<file path="src/rtl/cpu_dbg_pkg.sv">
// Shared definitions for the CPU run/step/debug controller.
// Holds the controller state encoding, the debug command opcodes and the
// default number of general-purpose registers walked by a register dump.
package cpu_dbg_pkg;

    // Controller states. Encoded in 3 bits so the value can be exported on a
    // debug port and compared against directly by checkers.
    typedef enum logic [2:0] {
        ST_HALT    = 3'd0,
        ST_RUN     = 3'd1,
        ST_STEP    = 3'd2,
        ST_DUMP_LD = 3'd3,
        ST_DUMP_TX = 3'd4
    } run_state_e;

    // Command opcodes on cmd_op. Code 7 is reserved and behaves as NOP.
    localparam logic [2:0] CMD_NOP   = 3'd0;
    localparam logic [2:0] CMD_RUN   = 3'd1;
    localparam logic [2:0] CMD_STEP  = 3'd2;
    localparam logic [2:0] CMD_HALT  = 3'd3;
    localparam logic [2:0] CMD_DUMP  = 3'd4;
    localparam logic [2:0] CMD_SETBP = 3'd5;
    localparam logic [2:0] CMD_CLRBP = 3'd6;

    localparam int NREG_DEF = 32;

endpackage

</file>
<file path="src/rtl/cpu_run_ctrl.sv">
// Run/step/breakpoint controller for the single-cycle MIPS core.
// Gates the core commit enable, halts on a PC breakpoint and, while halted,
// streams the register file out through a valid/ready dump port.
//
// Ports:
//   clk, rst        - clock, asynchronous active-low reset
//   cmd_valid/ready - command handshake; cmd_op selects the command,
//                     cmd_arg carries the breakpoint address for SETBP
//   pc              - current core PC
//   cpu_en          - core commit enable (PC, RF write, MemWrite)
//   reg_sel/reg_data- register file debug read port (data is combinational)
//   dump_valid/ready, dump_idx, dump_data - register dump stream
//   halted, bp_hit  - status; bp_hit is sticky until the next RUN/STEP
//   cycle_cnt       - number of cycles with cpu_en high (wraps)
//   state_dbg       - current controller state (run_state_e encoding)
//
// Handshakes: a transfer happens on a rising clk edge where valid and ready
// are both high. The dump source holds dump_idx/dump_data stable while
// dump_valid is high and dump_ready is low; cmd_ready does not depend on
// cmd_valid.
module cpu_run_ctrl
    import cpu_dbg_pkg::*;
#(
    parameter int NREG = NREG_DEF,
    parameter int CW   = 32,
    localparam int IW  = $clog2(NREG)
) (
    input  logic          clk,
    input  logic          rst,
    input  logic          cmd_valid,
    output logic          cmd_ready,
    input  logic [2:0]    cmd_op,
    input  logic [31:0]   cmd_arg,
    input  logic [31:0]   pc,
    output logic          cpu_en,
    output logic [IW-1:0] reg_sel,
    input  logic [31:0]   reg_data,
    output logic          dump_valid,
    input  logic          dump_ready,
    output logic [IW-1:0] dump_idx,
    output logic [31:0]   dump_data,
    output logic          halted,
    output logic          bp_hit,
    output logic [CW-1:0] cycle_cnt,
    output logic [2:0]    state_dbg
);

    run_state_e    state;
    logic [IW-1:0] idx;
    logic          skip;
    logic          bp_en;
    logic [31:0]   bp_addr;
    logic          cmd_acc;
    logic          match;

    assign cmd_ready  = (state == ST_HALT) || (state == ST_RUN);
    assign cmd_acc    = cmd_valid && cmd_ready;

    // skip masks the match for the first RUN cycle so resuming from a
    // breakpoint executes the parked instruction instead of re-triggering.
    assign match      = bp_en && (pc == bp_addr) && !skip;

    assign cpu_en     = ((state == ST_RUN) && !match) || (state == ST_STEP);
    assign halted     = (state == ST_HALT);
    assign dump_valid = (state == ST_DUMP_TX);
    assign reg_sel    = (state == ST_DUMP_LD) ? idx : '0;
    assign state_dbg  = state;

    always_ff @(posedge clk or negedge rst) begin
        if (!rst) begin
            state     <= ST_HALT;
            idx       <= '0;
            skip      <= 1'b0;
            bp_en     <= 1'b0;
            bp_addr   <= '0;
            bp_hit    <= 1'b0;
            cycle_cnt <= '0;
            dump_idx  <= '0;
            dump_data <= '0;
        end else begin
            if (cpu_en) begin
                cycle_cnt <= cycle_cnt + CW'(1);
            end

            // Breakpoint registers are writable in both HALT and RUN.
            if (cmd_acc && cmd_op == CMD_SETBP) begin
                bp_addr <= cmd_arg;
                bp_en   <= 1'b1;
            end else if (cmd_acc && cmd_op == CMD_CLRBP) begin
                bp_en   <= 1'b0;
            end

            case (state)
                ST_HALT: begin
                    if (cmd_acc) begin
                        case (cmd_op)
                            CMD_RUN: begin
                                state  <= ST_RUN;
                                skip   <= 1'b1;
                                bp_hit <= 1'b0;
                            end
                            CMD_STEP: begin
                                state  <= ST_STEP;
                                bp_hit <= 1'b0;
                            end
                            CMD_DUMP: begin
                                idx    <= '0;
                                state  <= ST_DUMP_LD;
                            end
                            default: ;
                        endcase
                    end
                end
                ST_RUN: begin
                    skip <= 1'b0;
                    if (match) begin
                        state  <= ST_HALT;
                        bp_hit <= 1'b1;
                    end else if (cmd_acc && cmd_op == CMD_HALT) begin
                        state  <= ST_HALT;
                    end
                end
                ST_STEP: begin
                    state <= ST_HALT;
                end
                ST_DUMP_LD: begin
                    dump_data <= reg_data;
                    dump_idx  <= idx;
                    state     <= ST_DUMP_TX;
                end
                ST_DUMP_TX: begin
                    if (dump_ready) begin
                        if (idx == IW'(NREG - 1)) begin
                            state <= ST_HALT;
                        end else begin
                            idx   <= idx + IW'(1);
                            state <= ST_DUMP_LD;
                        end
                    end
                end
                default: state <= ST_HALT;
            endcase
        end
    end

endmodule

</file>
<file path="config.mk">
export PLATFORM = ihp-sg13g2
export DESIGN_NAME = cpu_run_ctrl
export DESIGN_NICKNAME = d
export VERILOG_FILES = /design/src/rtl/cpu_dbg_pkg.sv /design/src/rtl/cpu_run_ctrl.sv
export SDC_FILE = /design/constraint.sdc
export NUM_CORES = 1
export LEC_CHECK = 0
export ABC_CLOCK_PERIOD_IN_PS = 3690
export BUFFER_PORTS_ARGS = -buffer_cell sg13g2_buf_4
export CORE_ASPECT_RATIO = 1.4
export CORE_MARGIN = 22
export CORE_UTILIZATION = 50
export DETAILED_ROUTE_END_ITERATION = 10
export PLACE_DENSITY_LB_ADDON = 0.3
export SETUP_SLACK_MARGIN = 0.1
export SKIP_CTS_REPAIR_TIMING = 1
export SYNTH_ARGS = -nofsm -noshare
export SYNTH_HDL_FRONTEND = slang
export SYNTH_SLANG_ARGS = --single-unit
</file>
<file path="constraint.sdc">
create_clock -name clk -period 3.69 [get_ports clk]
set_clock_uncertainty 0.1 [all_clocks]
set_input_delay 0.369 -clock clk [delete_from_list [all_inputs] [get_ports clk]]
set_output_delay 0.369 -clock clk [all_outputs]
set_load 0.01 [all_outputs]
</file>
==> results of run 1 <==
-- metrics by stage --
| stage | setup WS (ps) | cells |
|---|---|---|
| 6_report | 1670 | 649 |
| 5_1_grt | 1500 | 649 |
| 4_1_cts | 1620 | 649 |
| 3_5_place_dp | 1450 | 632 |
| 3_3_place_gp | 1500 | 632 |
| 2_1_floorplan | 2110 | 438 |
-- registers in the layout (all words and copies together), names as in the netlist --
name,count
cycle_cnt,32
skip,1
dump_idx,5
dump_data,32
bp_en,1
bp_hit,1
state_dbg,3
idx,5
bp_addr,32
-- critical path: stages (launching register included) --
cell and delay (ps):
dfrbpq_1 180, xor2_1 100, nor4_1 260, nand4_1 180
o21ai_1 240, a21oi_2 170, buf_4 120
-- power by group through the flow --
stage / sequential, mW / clock [mW] / combinational, mW
after floorplan: 2.32 / 0 / 0.430
after global placement: 2.31 / 0 / 0.911
after detailed placement: 2.32 / 0 / 0.928
after CTS: 2.31 / 0.986 / 0.934
after global routing: 2.34 / 1.02 / 0.996
final: 2.31 / 0.972 / 0.921
-- path summary, 6_finish.rpt --
check / startpoint / end / depth (start not counted)
worst max register to register: bp_addr[19] / cycle_cnt[23] / 9
worst max-delay path: bp_addr[19] / cpu_en / 6
max in group asynchronous: rst / dump_data[13] / 5
worst min-delay path: dump_ready / state_dbg[2] / 2
worst min register to register: cycle_cnt[10] / cycle_cnt[10] / 1
min in group asynchronous: rst / bp_addr[20] / 1
-- cell type report --
| class | count | area [µm²] | share of cell area [%] |
|---|---|---|---|
| sequential | 112 | 5490 | 42.6 |
| multi-input combinational | 288 | 3660 | 28.4 |
| timing repair buffer | 213 | 2880 | 22.4 |
| clock buffer | 17 | 749 | 5.82 |
| inverter | 19 | 103 | 0.803 |
-- cell usage in the layout, fill, tap and decap left out, drive strengths merged, types with 9 or more instances in the layout --
cell    netlist  layout
mux2         64      64
nor3         17      17
a21oi        14      14
inv          19      19
nand4        15      15
xnor2        22      22
nor2b         9       9
buf          19     230
nand2        19      19
and2         11      11
nand3        12      12
dfrbpq      112     112
nor4         14      14
o21ai        13      13
nor2         12      12
xor2         39      39
-- cell families (layout without fill, tap and decap cells) --
logic type                Yosys count  after routing  synth area share (%)
and+or+nand+nor                   125            125                  13.0
DFF                               112            112                  58.1
AOI/OAI and AO/OA                  38             38                  4.13
xor gates and xnor gates           61             61                  9.38
buffers and inverters              38            249                  3.06
muxes                              64             64                  12.3
-- per-layer routing --
layer,wire length [µm],vias up
Metal5,0,-
Metal4,289,0
Metal3,10100,49
Metal2,10100,1773
Metal1,-,2032
==> impl_metrics.csv, run 1 <==
group,metric,value,unit
sta,worst_pin_slew,574,ps
sta,tns,0,ps
drt,vias,3854,
min_path,hold_class,"input port to flip-flop",
setup_path,rrSetupSlack,1690,ps
die,die_area,33100,µm²
power_and_ir_drop,powerDensity,326,nW/µm²
synthesis,synth_area_leaders,"dfrbpq_1, mux2_1, xor2_1",
power_and_ir_drop,power.leakage,461,nW
synthesis,synth_cell_types,34,
power_and_ir_drop,netSwitchingPower,0.859,mW
sta,drv_fanout,1,
drt,vias_per_cell,5.94,
power_and_ir_drop,report.power.total,4.20,mW
finish,num_antenna_cells,0,
drt,drc_errors,0,
placement,placed_area,12100,µm²
synthesis,yosysWarningCount,1,
global_route,grt_util_metal4,0,%
sta,grt_setup_unrepaired,"false",
clock_network,cts.clk_slew.worst_paths,30,ps
synthesis,synth_ff_type,"dfrbpq_1",
die,initial_core_util,51.4,%
clock_network,cts.path.max_buffers,2,
synthesis,yosysSeqAreaShare,58.1,%
synthesis,yosysMostFrequentCell,"dfrbpq_1",
synthesis,synth_fp_nets,541,
sta,hold_ws,145,ps
power_and_ir_drop,p_clk_share,23.1,%
placement,dp_hpwl,16900,µm
synthesis,synth-seq-cells,112,
die,die_y,207,µm
clock_network,cts_tree,"built",
die,coreArea,18400,µm²
die,row_count,42,
drt,drtIter0Drc,154,
run_status,outcome,"complete, but fails checks",
setup_path,cp-end-kind,"output port",
die,taps,0,
setup_path,path_class,"flip-flop to output port",
power_and_ir_drop,power_frac_comb,21.9,%
global_route,grtUsagemetal2,20.1,%
sta,fmax,495,MHz
setup_path,cp_data_arrival_time,1550,ps
run_status,violations,"max-fanout violations",
drt,wl,20500,µm
clock_network,cts_sinks,112,
global_route,use_metal3,14.3,%
global_route,antenna_found_initial,0,
sta,max_slew_margin,77.1,%
synthesis,synth_top_cell_by_area,"dfrbpq_1",
setup_path,worstPathRequired,3220,ps
finish,final_util,70.2,%
finish,final_area,12900,µm²
sta,period_share,54.7,%
sta,post-route-min-period,2020,ps
finish,nFillCells,785,
drt,wl_per_cell,31.5,µm
setup_path,cp-start-kind,"flip-flop",
power_and_ir_drop,seq_power_share,54.9,%
finish,final_layout_size_suffix_gt1_share,32.8,%
sta,setup_viol,0,
synthesis,synth_top_area_share,58.1,%
synthesis,synth.avg_cell_area,21.5,µm²
die,io_pins,185,
clock_network,htree_levels,4,
global_route,grt_pass1_vias,4138,
global_route,track_usage,8.43,%
setup_path,path_max_fanout,5,
synthesis,synth_commonest_cells,"dfrbpq_1, mux2_1, xor2_1",
global_route,grt_max_degree,17,
global_route,grt-ovfl-total,0,
global_route,grt-busiest-layer,"Metal2",
clock_network,clk_latency,290,ps
finish,syn_to_final_growth,36.6,%
sta,hold_violations,0,
sta,slew_viol_final,0,
synthesis,syn_inst,438,
die,die_w,160,µm
power_and_ir_drop,intPower,3.34,mW
placement,place_congestion,0.614,
synthesis,syn_area,9440,µm²
job,cap_violations,0,
drt,antenna_left,0,
global_route,grt_first_pass_wirelength,30800,µm
power_and_ir_drop,switching_share,20.4,%
drt,firstDrtPassIters,4,
clock_network,cts_buffers,17,
finish,layout.nets,754,
placement,portBuffers,184,
power_and_ir_drop,ir_drop,5.00,mV
clock_network,root_buffer,"buf_8",
Power figures use the tool's default switching activity.
==> inputs of run 2 (changes only) <==
- ABC_CLOCK_PERIOD_IN_PS: 3690 -> 1920
- clock period: 3.69 -> 1.92 ns (I/O delays scaled with it)
==> impl_metrics.csv, run 2 (synthesis gave the netlist of run 1 again) <==
group,metric,value,unit
sta,grt_setup_unrepaired,"false",
sta,slew_viol_final,0,
placement,placed_area,12200,µm²
sta,worst_pin_slew,464,ps
sta,drv_fanout,1,
global_route,antenna_found_initial,0,
clock_network,clk_latency,300,ps
placement,place_congestion,0.621,
power_and_ir_drop,power.leakage,428,nW
die,row_count,42,
drt,vias_per_cell,5.89,
run_status,outcome,"complete, but fails checks",
finish,layout_commonest_cell,"buf_4",
sta,hold_ws,-7.01,ps
drt,vias,4295,
sta,max_slew_margin,81.5,%
placement,dp_slack,73.9,ps
die,coreArea,18400,µm²
finish,reg_top3,"bp_addr: 32 flops, cycle_cnt: 32 flops, dump_data: 32 flops",
setup_path,worstPathRequired,1990,ps
finish,final_layout_size_suffix_gt1_share,29.9,%
clock_network,root_buffer,"buf_8",
sta,post-route-min-period,1710,ps
drt,firstDrtPassIters,4,
drt,wl,23200,µm
min_path,whs_path_depth,2,
placement,placed_cells,645,
drt,drc_errors,0,
setup_path,path_max_fanout,8,
sta,fin_ws,209,ps
drt,wl_metal4,258,µm
power_and_ir_drop,ir_drop,21.9,mV
finish,mostFrequentLayoutCells,"buf_4, dfrbpq_1, mux2_1",
setup_path,cp-start-kind,"flip-flop",
setup_path,cp_data_arrival_time,1780,ps
global_route,track_usage,8.77,%
sta,setup_viol,0,
die,taps,0,
clock_network,htree_levels,4,
drt,drtIter0Drc,232,
job,cap_violations,0,
die,io_pins,185,
clock_network,cts.clk_slew.worst_paths,30,ps
finish,seq_area,5490,µm²
min_path,hold_class,"input port to flip-flop",
sta,hold_violations,1,
clock_network,cts_tree,"built",
finish,syn_to_final_growth,49.1,%
power_and_ir_drop,powerDensity,587,nW/µm²
finish,multiInputGateArea,3690,µm²
die,die_w,160,µm
die,die_area,33100,µm²
finish,final_cells,729,
global_route,grt_first_pass_wirelength,31900,µm
setup_path,ff2ff_path_depth,8,
global_route,grt_max_degree,17,
setup_path,cp-end-kind,"flip-flop",
clock_network,cts.path.max_buffers,2,
global_route,grt-ovfl-total,0,
finish,num_antenna_cells,0,
die,initial_core_util,51.4,%
placement,dp_hpwl,17500,µm
clock_network,cts_buffers,17,
clock_network,cts_sinks,112,
finish,final_util,76.6,%
sta,period_share,89.1,%
sta,fmax,584,MHz
finish,final_area,14100,µm²
run_status,violations,"negative hold slack, max-fanout violations",
drt,wl_metal2,12100,µm
drt,antenna_left,0,
global_route,grt_pass1_vias,4256,
setup_path,path_class,"flip-flop to flip-flop",
drt,metal3_length,10800,µm
finish,layout.nets,834,
die,die_y,207,µm
finish,nFillCells,622,
drt,wl_per_cell,31.8,µm
placement,portBuffers,184,
[run 2: changes by cell type in the layout (fill, tap and decap cells not counted), moves of 2 or more]
cell           before  now
nor4_1             11    9
dlygate4sd3_1       0   63
buf_1              27   42
nor4_2              3    5
[run 2: power by group]
part	internal [mW]	total (mW)	switching, mW
clock	1.25	1.89	0.642
combinational	1.15	1.92	0.774
sequential	4.12	4.45	0.333
[run 2: cell type report]
type / count / share of cell area, %
flip-flops and latches: 112 / 39.0
clock buffers: 17 / 5.32
multi-input cells: 288 / 26.2
repair buffers: 293 / 28.7
inverters: 19 / 0.735
[run 2: path summary, 6_finish.rpt]
| kind | start | endpoint | slack (ps) |
|---|---|---|---|
| worst min-delay path | cmd_arg[6] | bp_addr[6] | -7 |
| worst max-delay path | bp_addr[31] | cycle_cnt[26] | 210 |
| worst min register to register | cycle_cnt[10] | cycle_cnt[10] | 190 |
| worst max register to register | bp_addr[31] | cycle_cnt[26] | 210 |
| min in group asynchronous | rst | bp_addr[20] | 380 |
| max in group asynchronous | rst | bp_addr[4] | 810 |
[run 2: routing by layer]
layer / vias to the layer above / part of all wire (%) / GRT usage [%]
Metal1: 2200 / - / -
Metal2: 2042 / 52 / 21.2
Metal3: 53 / 47 / 14.6
Metal4: 0 / 1.1 / 0
Metal5: - / 0 / 0
[run 2: stage by stage]
| step | power (mW) | setup TNS (ps) |
|---|---|---|
| 2_1_floorplan | 5.28 | 0 |
| 3_3_place_gp | 6.20 | 0 |
| 3_5_place_dp | 6.25 | 0 |
| 4_1_cts | 8.15 | -29.3 |
| 5_1_grt | 8.57 | 0 |
| 6_report | 8.26 | 0 |
[run 2: worst max-delay path: stages, from the launching register on]
cell	delay [ps]
dfrbpq_1	180
xor2_1	120
nor3_1	130
and4_1	180
nand4_1	170
a22oi_1	270
buf_2	220
nor3_1	90
xnor2_1	120
==> inputs of run 3 (changes only) <==
- ABC_CLOCK_PERIOD_IN_PS: 1920 -> 1600
- CELL_PAD_IN_SITES_DETAIL_PLACEMENT: default -> 1
- CELL_PAD_IN_SITES_GLOBAL_PLACEMENT: default -> 1
- CORE_UTILIZATION: 50 -> 42
- clock period: 1.92 -> 1.6 ns (I/O delays scaled with it)
==> impl_metrics.csv, run 3 (synthesis gave the netlist of run 1 again) <==
group,metric,value,unit
clock_network,cts_sinks,112,
drt,wl_metal4,250,µm
finish,final_layout_size_suffix_gt1_share,31.1,%
setup_path,path_max_fanout,4,
clock_network,cts.path.max_buffers,2,
min_path,min_from,"cmd_op[0]",
global_route,antenna_found_initial,0,
sta,worst_pin_slew,264,ps
setup_path,cp_data_arrival_time,1760,ps
finish,layout_commonest_cell,"buf_4",
drt,drtIter0Drc,214,
drt,wl,26900,µm
clock_network,cts_buffers,17,
setup_path,rrSetupSlack,-90,ps
finish,multiInputGateArea,3760,µm²
power_and_ir_drop,powerDensity,706,nW/µm²
setup_path,max_stage_delay,230,ps
setup_path,cp_num_buf_inv,1,
min_path,hold_class,"input port to flip-flop",
min_path,holdPathEnd,"bp_en",
clock_network,cts_tree,"built",
global_route,grt-ovfl-total,0,
die,die_y,221,µm
sta,tns,-760,ps
job,cap_violations,0,
drt,firstDrtPassIters,4,
finish,nFillCells,1221,
die,initial_core_util,43.0,%
die,io_pins,185,
finish,final_area,14500,µm²
clock_network,root_buffer,"buf_8",
finish,seq_area,5490,µm²
setup_path,crit_family,"simple AND/OR/NAND/NOR gates",
placement,dp_hpwl,18800,µm
power_and_ir_drop,power.leakage,541,nW
setup_path,cpMaxStageDelayCell,"dfrbpq_1",
placement,dp_slack,-67.3,ps
sta,hold_violations,0,
placement,placed_area,12300,µm²
setup_path,reg2reg_from,"cycle_cnt[0]",
power_and_ir_drop,report.power.total,10.2,mW
sta,fmax,591,MHz
clock_network,htree_levels,4,
sta,slew_viol_final,0,
sta,fin_ws,-91.1,ps
global_route,grt_first_pass_wirelength,33600,µm
setup_path,cp-end-kind,"flip-flop",
sta,hold_ws,22.0,ps
global_route,grt_pass1_vias,4400,
setup_path,path_class,"flip-flop to flip-flop",
placement,portBuffers,184,
die,taps,0,
drt,antenna_left,0,
drt,drc_errors,0,
finish,reg_top3,"bp_addr: 32 flops, cycle_cnt: 32 flops, dump_data: 32 flops",
drt,wl_per_cell,35.4,µm
min_path,whs_path_depth,3,
sta,drv_fanout,1,
die,coreArea,22000,µm²
setup_path,worstPathRequired,1670,ps
drt,vias,4477,
sta,period_share,106,%
finish,syn_to_final_growth,53.5,%
setup_path,ff2ff_path_depth,8,
drt,vias_per_cell,5.88,
finish,mostFrequentLayoutCells,"buf_4, dfrbpq_1, dlygate4sd3_1",
run_status,violations,"max-fanout violations, negative setup slack",
placement,place_congestion,0.584,
sta,grt_setup_unrepaired,"true",
drt,metal3_length,10500,µm
die,die_w,171,µm
clock_network,cts.clk_slew.worst_paths,30,ps
power_and_ir_drop,ir_drop,12.3,mV
setup_path,cp-start-kind,"flip-flop",
run_status,outcome,"complete, but fails checks",
die,row_count,46,
global_route,grt_max_degree,17,
clock_network,clk_latency,300,ps
sta,post-route-min-period,1690,ps
die,die_area,37800,µm²
setup_path,rr_endpoint,"cycle_cnt[19]",
global_route,track_usage,8.19,%
finish,layout.nets,866,
setup_path,path_cells,"and2_1 -> nand3_1 -> buf_1 -> nor3_2 -> nand4_1 -> a21oi_1 -> nand2_1 -> xnor2_1",
finish,num_antenna_cells,0,
sta,setup_viol,22,
sta,max_slew_margin,89.5,%
drt,wl_metal2,16200,µm
==> run 3: layer usage <==
metal	vias to the layer above	GRT usage [%]	part of all wire, %
Metal1	2262	-	-
Metal2	2171	21.5	60
Metal3	44	12.3	39
Metal4	0	0.0240	0.93
Metal5	-	0	0
==> run 3: worst register-to-register path: stages (launching register included) <==
cell      delay [ps]
dfrbpq_1         230
and2_1           160
nand3_1          190
buf_1            150
nor3_2           140
nand4_1          190
a21oi_1          200
nand2_1          110
xnor2_1          110
==> run 3: through the flow <==
stage,utilization [%],cells
after detailed placement,56.2,656
after global routing,66.0,761
after global placement,56.2,656
after CTS,59.7,673
final,66.0,761
after floorplan,-,438
==> run 3: worst max-delay path by stage <==
stage,slack [ps],from,depth (start not counted),to
detailed placement,-70,pc[12],9,cycle_cnt[18]
global placement,-30,pc[12],9,cycle_cnt[18]
global route,-200,cycle_cnt[0],8,cycle_cnt[19]
CTS,-230,bp_addr[12],6,cpu_en
floorplan,180,cycle_cnt[8],7,cycle_cnt[28]
finish,-90,cycle_cnt[0],8,cycle_cnt[19]
==> run 3: layout make-up <==
class / instances / share of cell area [%]
sequential: 112 / 37.9
clock buffer: 17 / 5.17
inverter: 19 / 0.714
multi-input combinational: 288 / 25.9
timing repair buffer: 325 / 30.2
==> run 3: report_power, final <==
group          total [mW]  internal, mW  switching (mW)
combinational        2.57          1.49            1.08
sequential           5.37          4.95           0.421
clock                2.29          1.50           0.789
total                10.2          7.93            2.29
